$ cat src/rtl/button_debounce_pkg.sv
// Shared definitions for the arcade-button front end: color codes reused by the latch stage,
// debounce channel state encoding and the chord-detect helper.
package button_debounce_pkg;

  localparam int unsigned NUM_COLORS   = 4;
  localparam int unsigned COLOR_RED    = 0;
  localparam int unsigned COLOR_BLUE   = 1;
  localparam int unsigned COLOR_GREEN  = 2;
  localparam int unsigned COLOR_YELLOW = 3;

  typedef enum logic [1:0] {
    StIdle,
    StPressWait,
    StPressed,
    StReleaseWait
  } db_state_e;

  // True when two or more bits are set: clearing the lowest set bit leaves something behind.
  function automatic logic multi_hot(input logic [NUM_COLORS-1:0] v);
    return (v & (v - NUM_COLORS'(1))) != '0;
  endfunction

endpackage

$ cat src/rtl/button_debounce_channel.sv
// One button channel: two-flop synchronizer, debounce FSM with saturating stable-sample counter,
// registered clean level and single-cycle press/release pulses.
module button_debounce_channel
  import button_debounce_pkg::*;
#(
  parameter int unsigned DebounceCycles = 1_000_000,
  parameter bit          ActiveLow      = 1'b0
) (
  input  logic clk_i,
  input  logic rst_i,
  input  logic raw_i,
  output logic clean_o,
  output logic press_o,
  output logic release_o
);

  localparam int unsigned     CntW   = $clog2(DebounceCycles + 1);
  localparam logic [CntW-1:0] CntMax = CntW'(DebounceCycles);

  logic [1:0]      sync_q;
  logic            sync;
  db_state_e       state_q;
  logic [CntW-1:0] cnt_q;
  logic [CntW-1:0] cnt_inc;
  logic            clean_q;
  logic            press_q;
  logic            release_q;

  assign sync = sync_q[1];

  // Stable samples seen including the current one; reaching CntMax accepts the new level.
  assign cnt_inc = (cnt_q == CntMax) ? cnt_q : cnt_q + CntW'(1);

  always_ff @(posedge clk_i) begin
    if (rst_i) begin
      sync_q    <= '0;
      state_q   <= StIdle;
      cnt_q     <= '0;
      clean_q   <= 1'b0;
      press_q   <= 1'b0;
      release_q <= 1'b0;
    end else begin
      sync_q    <= {sync_q[0], raw_i ^ ActiveLow};
      press_q   <= 1'b0;
      release_q <= 1'b0;
      unique case (state_q)
        StIdle, StPressWait: begin
          if (!sync) begin
            state_q <= StIdle;
            cnt_q   <= '0;
          end else if (cnt_inc == CntMax) begin
            state_q <= StPressed;
            cnt_q   <= '0;
            clean_q <= 1'b1;
            press_q <= 1'b1;
          end else begin
            state_q <= StPressWait;
            cnt_q   <= cnt_inc;
          end
        end
        StPressed, StReleaseWait: begin
          if (sync) begin
            state_q <= StPressed;
            cnt_q   <= '0;
          end else if (cnt_inc == CntMax) begin
            state_q   <= StIdle;
            cnt_q     <= '0;
            clean_q   <= 1'b0;
            release_q <= 1'b1;
          end else begin
            state_q <= StReleaseWait;
            cnt_q   <= cnt_inc;
          end
        end
      endcase
    end
  end

  assign clean_o   = clean_q;
  assign press_o   = press_q;
  assign release_o = release_q;

endmodule

$ cat src/rtl/button_debounce.sv
// Four-button front end: per-color debounce channels plus chord masking so the latch stage only
// ever sees one-hot or all-zero levels.
module button_debounce
  import button_debounce_pkg::*;
#(
  parameter int unsigned DEBOUNCE_CYCLES = 1_000_000,
  parameter bit          ACTIVE_LOW      = 1'b0
) (
  input  logic       clock,
  input  logic       reset,
  input  logic       red_raw,
  input  logic       blue_raw,
  input  logic       green_raw,
  input  logic       yellow_raw,
  output logic       red_button,
  output logic       blue_button,
  output logic       green_button,
  output logic       yellow_button,
  output logic [3:0] press_pulse,
  output logic [3:0] release_pulse,
  output logic       multi_press
);

  logic [NUM_COLORS-1:0] raw;
  logic [NUM_COLORS-1:0] clean;
  logic [NUM_COLORS-1:0] level;

  always_comb begin
    raw               = '0;
    raw[COLOR_RED]    = red_raw;
    raw[COLOR_BLUE]   = blue_raw;
    raw[COLOR_GREEN]  = green_raw;
    raw[COLOR_YELLOW] = yellow_raw;
  end

  for (genvar i = 0; i < NUM_COLORS; i++) begin : g_chan
    button_debounce_channel #(
      .DebounceCycles(DEBOUNCE_CYCLES),
      .ActiveLow     (ACTIVE_LOW)
    ) u_chan (
      .clk_i    (clock),
      .rst_i    (reset),
      .raw_i    (raw[i]),
      .clean_o  (clean[i]),
      .press_o  (press_pulse[i]),
      .release_o(release_pulse[i])
    );
  end

  // Pulses pass through unmasked; only the levels are blanked during a chord.
  always_comb begin
    multi_press = multi_hot(clean);
    level       = multi_press ? '0 : clean;
  end

  assign red_button    = level[COLOR_RED];
  assign blue_button   = level[COLOR_BLUE];
  assign green_button  = level[COLOR_GREEN];
  assign yellow_button = level[COLOR_YELLOW];

endmodule

$ cat config.mk
export PLATFORM = ihp-sg13g2
export DESIGN_NAME = button_debounce
export DESIGN_NICKNAME = d
export VERILOG_FILES = /design/src/rtl/button_debounce_pkg.sv /design/src/rtl/button_debounce_channel.sv /design/src/rtl/button_debounce.sv
export SDC_FILE = /design/constraint.sdc
export NUM_CORES = 1
export LEC_CHECK = 0
export BUFFER_PORTS_ARGS = -buffer_cell sg13g2_buf_2
export CAP_MARGIN = 20
export CORE_MARGIN = 20
export CORE_UTILIZATION = 35
export CTS_CLUSTER_DIAMETER = 120
export DETAILED_ROUTE_END_ITERATION = 7
export HOLD_SLACK_MARGIN = 0.15
export SLEW_MARGIN = 20
export SYNTH_ARGS = -nofsm -noshare
export SYNTH_HDL_FRONTEND = slang
export SYNTH_HIERARCHICAL = 1
export SYNTH_SLANG_ARGS = --single-unit
$ cat constraint.sdc
create_clock -name clock -period 2.38 [get_ports clock]
set_clock_uncertainty 0.15 [all_clocks]
set_input_delay 0.476 -clock clock [delete_from_list [all_inputs] [get_ports clock]]
set_output_delay 0.476 -clock clock [all_outputs]
set_load 0.01 [all_outputs]
==> results of run 1 <==
-- worst max path at each step --
stage                                         start  cells past startpoint                     endpoint
final                     g_chan[0].u_chan/cnt_q[0]                      7  g_chan[0].u_chan/state_q[1]
after global routing      g_chan[1].u_chan/cnt_q[3]                      5   g_chan[1].u_chan/cnt_q[14]
after global placement    g_chan[2].u_chan/cnt_q[4]                      5   g_chan[2].u_chan/cnt_q[14]
after detailed placement  g_chan[1].u_chan/cnt_q[3]                      5   g_chan[1].u_chan/cnt_q[14]
after CTS                 g_chan[1].u_chan/cnt_q[3]                      5   g_chan[1].u_chan/cnt_q[14]
after floorplan           g_chan[0].u_chan/cnt_q[4]                      6  g_chan[0].u_chan/state_q[1]
-- metrics by stage --
stage,instance area (µm²),worst slack [ns],std cells
6_report,12100,0.587,769
5_1_grt,12100,0.366,769
4_1_cts,12100,0.539,769
3_5_place_dp,11300,0.555,740
3_3_place_gp,11300,0.599,740
2_1_floorplan,11300,0.858,726
-- flip-flops by register name (all words and copies together), names as in the netlist --
| signal | flops |
|---|---|
| g_chan.u_chan/press_o | 4 |
| g_chan.u_chan/state_q | 4 |
| g_chan.u_chan/sync_q | 8 |
| g_chan.u_chan/clean_o | 4 |
| g_chan.u_chan/release_o | 4 |
| g_chan.u_chan/cnt_q | 80 |
-- layer usage --
layer | up-vias | GRT usage (%) | share of wire, %
Metal5 | - | 0 | 0
Metal4 | 0 | 0 | 1.2
Metal3 | 62 | 7.52 | 44
Metal2 | 2009 | 11.5 | 54
Metal1 | 2449 | - | -
-- report_power, final --
group / internal, mW / switching (mW)
Sequential: 2.38 / 0.0126
Combinational: 0.0283 / 0.0470
Clock: 1.02 / 0.505
-- layout make-up --
cell class	instances	share of cell area [%]
Timing Repair Buffer	38	2.86
Sequential cell	104	42.0
Tie cell	104	6.22
Inverter	26	1.17
Multi-Input combinational cell	472	41.2
Clock inverter	8	0.359
Clock buffer	17	6.18
-- logic make-up (layout without fill, tap and decap cells) --
family	Yosys count	count (layout)	share of synthesized area, %
multiplexers	6	6	1.05
buffers and inverters	46	89	4.06
AND/OR/NAND/NOR	339	339	30.9
other	4	104	0.275
flip-flops	104	104	48.3
AO/OA/AOI/OAI	56	56	5.62
XOR/XNOR	71	71	9.77
-- cells in the final DEF, fill, tap and decap left out, types with 31 or more instances in the layout --
cell	instances
dfrbpq_1	104
inv_1	34
nand2_1	39
nand3_1	35
nand4_1	31
nor2_1	64
nor3_1	41
tiehi	104
xnor2_1	37
xor2_1	34
-- worst reg2reg max path, stage delays in order, from the launching register on --
cell and delay (ns):
dfrbpq_1 0.23, buf_1 0.13, and3_1 0.20, nand3_1 0.13
a221oi_1 0.26, nand3_1 0.25, nor3_2 0.14, mux2_1 0.18
==> results.cfg, run 1 <==
[status]
outcome = complete, but fails checks
violations = fanout limit

[grt]
grt_overflow = 0
grt_pass1_vias = 4542
antenna_found_initial = 0
grt_pass1_wl_um = 25400
grt_max_degree = 17
grt_usage_pct = 4.65

[timing]
setup_viol = 0
max_freq_ghz = 0.558
setup_tns_ns = 0
holdWs_ns = 0.159
fanout_violations = 1
hold_viol = 0
slew_headroom_pct = 82.9
period_minus_slack_ns = 1.79
rsz0062_at_grt = false
tightest_slew_ns = 0.430
final_max_slew_viol_count = 0
fin_crit_sh_pct = 75.4

[power_and_ir_drop]
power_mw = 3.99
p_leak_nw = 1130
power.density_nw_per_um2 = 329
vdd_drop_max_mv = 5.34

[clock_network]
hold_buffers = 4
cts_tree = done
clockBufferDepth = 2
cts-resized-gates = 0
path_clk_slew_ns = 0.03
cts_made_buffers = 17
postCtsSetupBuffers = 0
cts_root_buffer = buf_8
cts_htree_levels = 4
cts_sinks = 104
clk_latency_ns = 0.30

[worst_hold_path]
hold_class = reg2reg
hold_depth = 2
hold_path_end = g_chan[3].u_chan/release_o
hold_path.startpoint = g_chan[3].u_chan/state_q[1]

[synthesis]
synth_area_leaders = dfrbpq_1 (48%), xnor2_1 (5.1%), xor2_1 (4.7%)
syn_area_per_cell_um2 = 16.9
yosysTopAreaCellShare_pct = 48.3
yosys_warnings = 7
synth.most_common_cell = dfrbpq_1
synth.distinct_cells = 36
ys_seq_area_share_pct = 48.3
yosysTopAreaCell = dfrbpq_1
synthFlopType = dfrbpq_1
synthesis.area_um2 = 10600
synth_cells = 626
ys_top_cells_by_count = dfrbpq_1 (104), nor2_1 (64), nor3_1 (41)
ys_seq_elements = 104

[drt]
wl_metal2_um = 8360
drt.antenna.violating_nets = 0
firstDrtPassIters = 4
drt_wl_total_um = 15400
routed-wl-metal3_um = 6850
wl_per_cell_um = 20.0
routed_via_density = 5.88
post-route-drc-count = 0
drtIter0Drc = 155
vias = 4520
wl_metal4_um = 189

[cells_and_area]
drive_above_1_share_pct = 7.67
multi_input_area_um2 = 5000
register_area_um2 = 5090
n_antenna_cell = 0
finalNetCount = 769
area_growth_pct = 15.0
fin_util_pct = 41.2
nFillCells = 1822

[setup_path]
ff2ff_setup_slack_ns = 0.59
r2r_start = g_chan[0].u_chan/cnt_q[0]
crit_buf_inv = 1
cp_top_family = simple AND/OR/NAND/NOR gates
end_kind = flip-flop
cp_slowest_cell = a221oi_1
path_common_cell = nand3_1
start_kind = flip-flop
crit_chain = buf_1, and3_1, nand3_1, a221oi_1, nand3_1, nor3_2, mux2_1
crit_fanout = 6
critPathRequiredTime_ns = 2.41
cp_data_arrival_time_ns = 1.82
r2r_end = g_chan[0].u_chan/state_q[1]
r2r_cells = 7
worst-setup-path-type = reg2reg
crit_path_max_incr_delay_ns = 0.26

[place]
gp_congestion = 0.458
port_buffers = 18
dp_hpwl_um = 11500

[floorplanning]
die_w_um = 214
well_tap_count = 0
die_h_um = 214
core_area_um2 = 29500
initial_core_util_pct = 35.8
die_area_um2 = 45600
placementRows = 45
io_pins = 19

[run]
maxCapViolCount = 0
Power figures use the tool's default switching activity.
==> run 2, diff against run 1 <==
--- a/config.mk
+++ b/config.mk
@@ -5,6 +5,7 @@
 export SDC_FILE = /design/constraint.sdc
 export NUM_CORES = 1
 export LEC_CHECK = 0
+export ABC_AREA = 1
 export BUFFER_PORTS_ARGS = -buffer_cell sg13g2_buf_2
 export CAP_MARGIN = 20
 export CORE_MARGIN = 20
==> constraint.sdc (replaced) <==
create_clock -name clock -period 1.7 [get_ports clock]
set_clock_uncertainty 0.15 [all_clocks]
set_input_delay 0.34 -clock clock [delete_from_list [all_inputs] [get_ports clock]]
set_output_delay 0.34 -clock clock [all_outputs]
set_load 0.01 [all_outputs]
==> results.cfg, run 2 <==
[status]
outcome = complete, but fails checks
violations = fanout limit, setup timing

[setup_path]
cp_slowest_cell = dfrbpq_1
cp_data_arrival_time_ns = 1.97
crit_buf_inv = 3
worst-setup-path-type = reg2reg
path_common_cell = nand3_1
end_kind = flip-flop
crit_path_max_incr_delay_ns = 0.19
r2r_start = g_chan[1].u_chan/cnt_q[2]
r2r_cells = 15
ff2ff_setup_slack_ns = -0.24
start_kind = flip-flop
critPathLaunch = g_chan[1].u_chan/cnt_q[2]
endpoint = g_chan[1].u_chan/state_q[1]
r2r_end = g_chan[1].u_chan/state_q[1]
cp_top_family = simple AND/OR/NAND/NOR gates
crit_fanout = 4
critPathRequiredTime_ns = 1.74
crit_chain = inv_2, nor3_2, nand4_1, nor3_2, buf_2, nand3_1, xnor2_1, nor2_1, nand2_1, nor2_1, nand3_1, nor2b_2, buf_1, nand3_1, nor2b_1
path_depth = 15

[clock_network]
cts_tree = done
path_clk_slew_ns = 0.03
cts_made_buffers = 17
cts_sinks = 104
clk_latency_ns = 0.30
clockBufferDepth = 2
cts_htree_levels = 4
cts_root_buffer = buf_8

[synthesis]
synth.distinct_cells = 21
yosysTopAreaCell = dfrbpq_1
synth_cells = 616
ys_seq_area_share_pct = 53.4
syn_area_per_cell_um2 = 15.5
ys_seq_elements = 104
yosysTopAreaCellShare_pct = 53.4
ys_top_cells_by_count = nor2_1 (109), dfrbpq_1 (104), inv_1 (77)
yosys_warnings = 7
synthFlopType = dfrbpq_1
synthesis.area_um2 = 9550
synth.most_common_cell = nor2_1
synth_area_leaders = dfrbpq_1 (53%), nor2_1 (8.3%), nand2_1 (5.4%)

[grt]
grt_overflow = 0
grt_max_degree = 17
grt_pass1_vias = 4796
antenna_found_initial = 0
grt_usage_pct = 5.30
grt_pass1_wl_um = 26400

[power_and_ir_drop]
netSwitchingFraction_pct = 14.0
p_sw_mw = 0.784
p_leak_nw = 855
seq_power_share_pct = 59.3
p_int_mw = 4.83
power.density_nw_per_um2 = 419
combPwrFrac_pct = 1.5
vdd_drop_max_mv = 6.72
p_clk_share_pct = 39.2

[timing]
fanout_violations = 1
finalWorstSetupSlack_ns = -0.237
holdWs_ns = 0.138
tightest_slew_ns = 0.176
hold_viol = 0
setup_viol = 44
max_freq_ghz = 0.516
fin_crit_sh_pct = 114
slew_headroom_pct = 93.0
final_max_slew_viol_count = 0
rsz0062_at_grt = true
setup_tns_ns = -8.14
period_minus_slack_ns = 1.94

[cells_and_area]
nFillCells = 1536
drive_above_1_share_pct = 15.1
largest_register = g_chan.u_chan/cnt_q
layout_common_cells = buf_1 (212), tiehi (104), nor2_1 (96)
finalNetCount = 1002
top_regs = g_chan.u_chan/cnt_q (80), g_chan.u_chan/sync_q (8)
largest_reg_flops = 80
area_growth_pct = 40.2
layout_commonest_cell = buf_1
n_antenna_cell = 0

[drt]
drtIter0Drc = 156
post-route-drc-count = 0
drt_wl_total_um = 15600
routed-wl-metal3_um = 6270
wl_metal2_um = 9170
top_layer_used = Metal4
vias = 4616
routed_via_density = 4.57
wl_per_cell_um = 15.4
drt.antenna.violating_nets = 0
wl_metal4_um = 136
firstDrtPassIters = 4

[place]
dp_hpwl_um = 11400
port_buffers = 18
gp_congestion = 0.470

[floorplanning]
core_area_um2 = 26100
die_h_um = 205
die_w_um = 205
die_area_um2 = 42100
io_pins = 19
well_tap_count = 0
initial_core_util_pct = 36.5
placementRows = 42

[run]
maxCapViolCount = 0

[worst_hold_path]
hold_class = reg2reg
==> run 2: cell types whose count changed in the layout (fill, tap and decap cells not counted), moves of 21 or more <==
| cell | previous run | this run |
|---|---|---|
| buf_1 | 15 | 212 |
| inv_1 | 34 | 80 |
| nor2_1 | 64 | 96 |
| nand2_2 | 1 | 32 |
| nor3_1 | 41 | 15 |
| xor2_1 | 34 | 8 |
| buf_2 | 19 | 43 |
| nand2_1 | 39 | 62 |
| nor4_1 | 22 | 1 |
==> run 2: power groups by stage <==
stage	registers [mW]	clock network (mW)	logic, mW
floorplan	3.36	0	0.0431
global placement	3.36	0	0.0664
detailed placement	3.36	0	0.0663
CTS	3.33	2.26	0.0802
global route	3.33	2.35	0.0963
finish	3.33	2.20	0.0829
==> run 2: per-stage QoR <==
stage | area [µm²] | instances | utilization [%] | power, mW | worst slack [ns]
floorplan | 10300 | 716 | - | 3.40 | -0.335
global placement | 11800 | 914 | 45.1 | 3.42 | -0.175
detailed placement | 11800 | 914 | 45.1 | 3.42 | -0.279
CTS | 13300 | 1007 | 50.7 | 5.66 | -0.248
global route | 13400 | 1009 | 51.2 | 5.78 | -0.467
finish | 13400 | 1009 | 51.2 | 5.61 | -0.237
==> run 2: worst register-to-register path: stages, from the launching register on <==
cell and delay (ns):
dfrbpq_1 0.19, inv_2 0.04, nor3_2 0.11, nand4_1 0.17, nor3_2 0.11, buf_2 0.12
nand3_1 0.12, xnor2_1 0.14, nor2_1 0.07, nand2_1 0.05, nor2_1 0.07, nand3_1 0.10
nor2b_2 0.12, buf_1 0.10, nand3_1 0.08, nor2b_1 0.08
==> run 2: logic make-up (layout without fill, tap and decap cells) <==
logic type	count (synthesis)	after routing	share of synthesized area, %
and+or+nand+nor	371	371	33.9
DFF	104	104	53.4
buffers and inverters	77	370	4.39
xor gates and xnor gates	41	41	6.23
AOI/OAI and AO/OA	19	19	1.81
other	4	104	0.304
==> run 2: cell type report <==
type                            instances  area [µm²]  share of cell area (%)
Clock buffer                           24         800                    5.98
Clock inverter                          8        43.5                   0.325
Inverter                               77         428                    3.20
Multi-Input combinational cell        431        4150                    31.0
Sequential cell                       104        5110                    38.2
Tie cell                              104         755                    5.64
Timing Repair Buffer                  261        2090                    15.6
==> run 2: layer usage <==
metal,track usage (%),vias to the layer above
Metal1,-,2690
Metal3,8.10,34
Metal2,13.7,1892
Metal5,0,-
Metal4,0,0
==> run 2: repair_timing <==
item	CTS	global route
endpoints found under the hold margin	7	0
setup buffers	51	26
gates resized for setup	19	35
hold buffers	10	0
setup endpoints to repair	43	52
pin swaps	10	49
==> run 2: worst min path at each step <==
stage,from,to,slack (ns),depth (start not counted)
6_report,g_chan[2].u_chan/sync_q[0],g_chan[2].u_chan/sync_q[1],0.14,1
4_1_cts,g_chan[2].u_chan/sync_q[0],g_chan[2].u_chan/sync_q[1],0.16,1
3_3_place_gp,g_chan[0].u_chan/sync_q[0],g_chan[0].u_chan/sync_q[1],0.10,1
5_1_grt,g_chan[2].u_chan/sync_q[0],g_chan[2].u_chan/sync_q[1],0.16,1
2_1_floorplan,g_chan[0].u_chan/sync_q[0],g_chan[0].u_chan/sync_q[1],0.09,1
3_5_place_dp,g_chan[0].u_chan/sync_q[0],g_chan[0].u_chan/sync_q[1],0.10,1
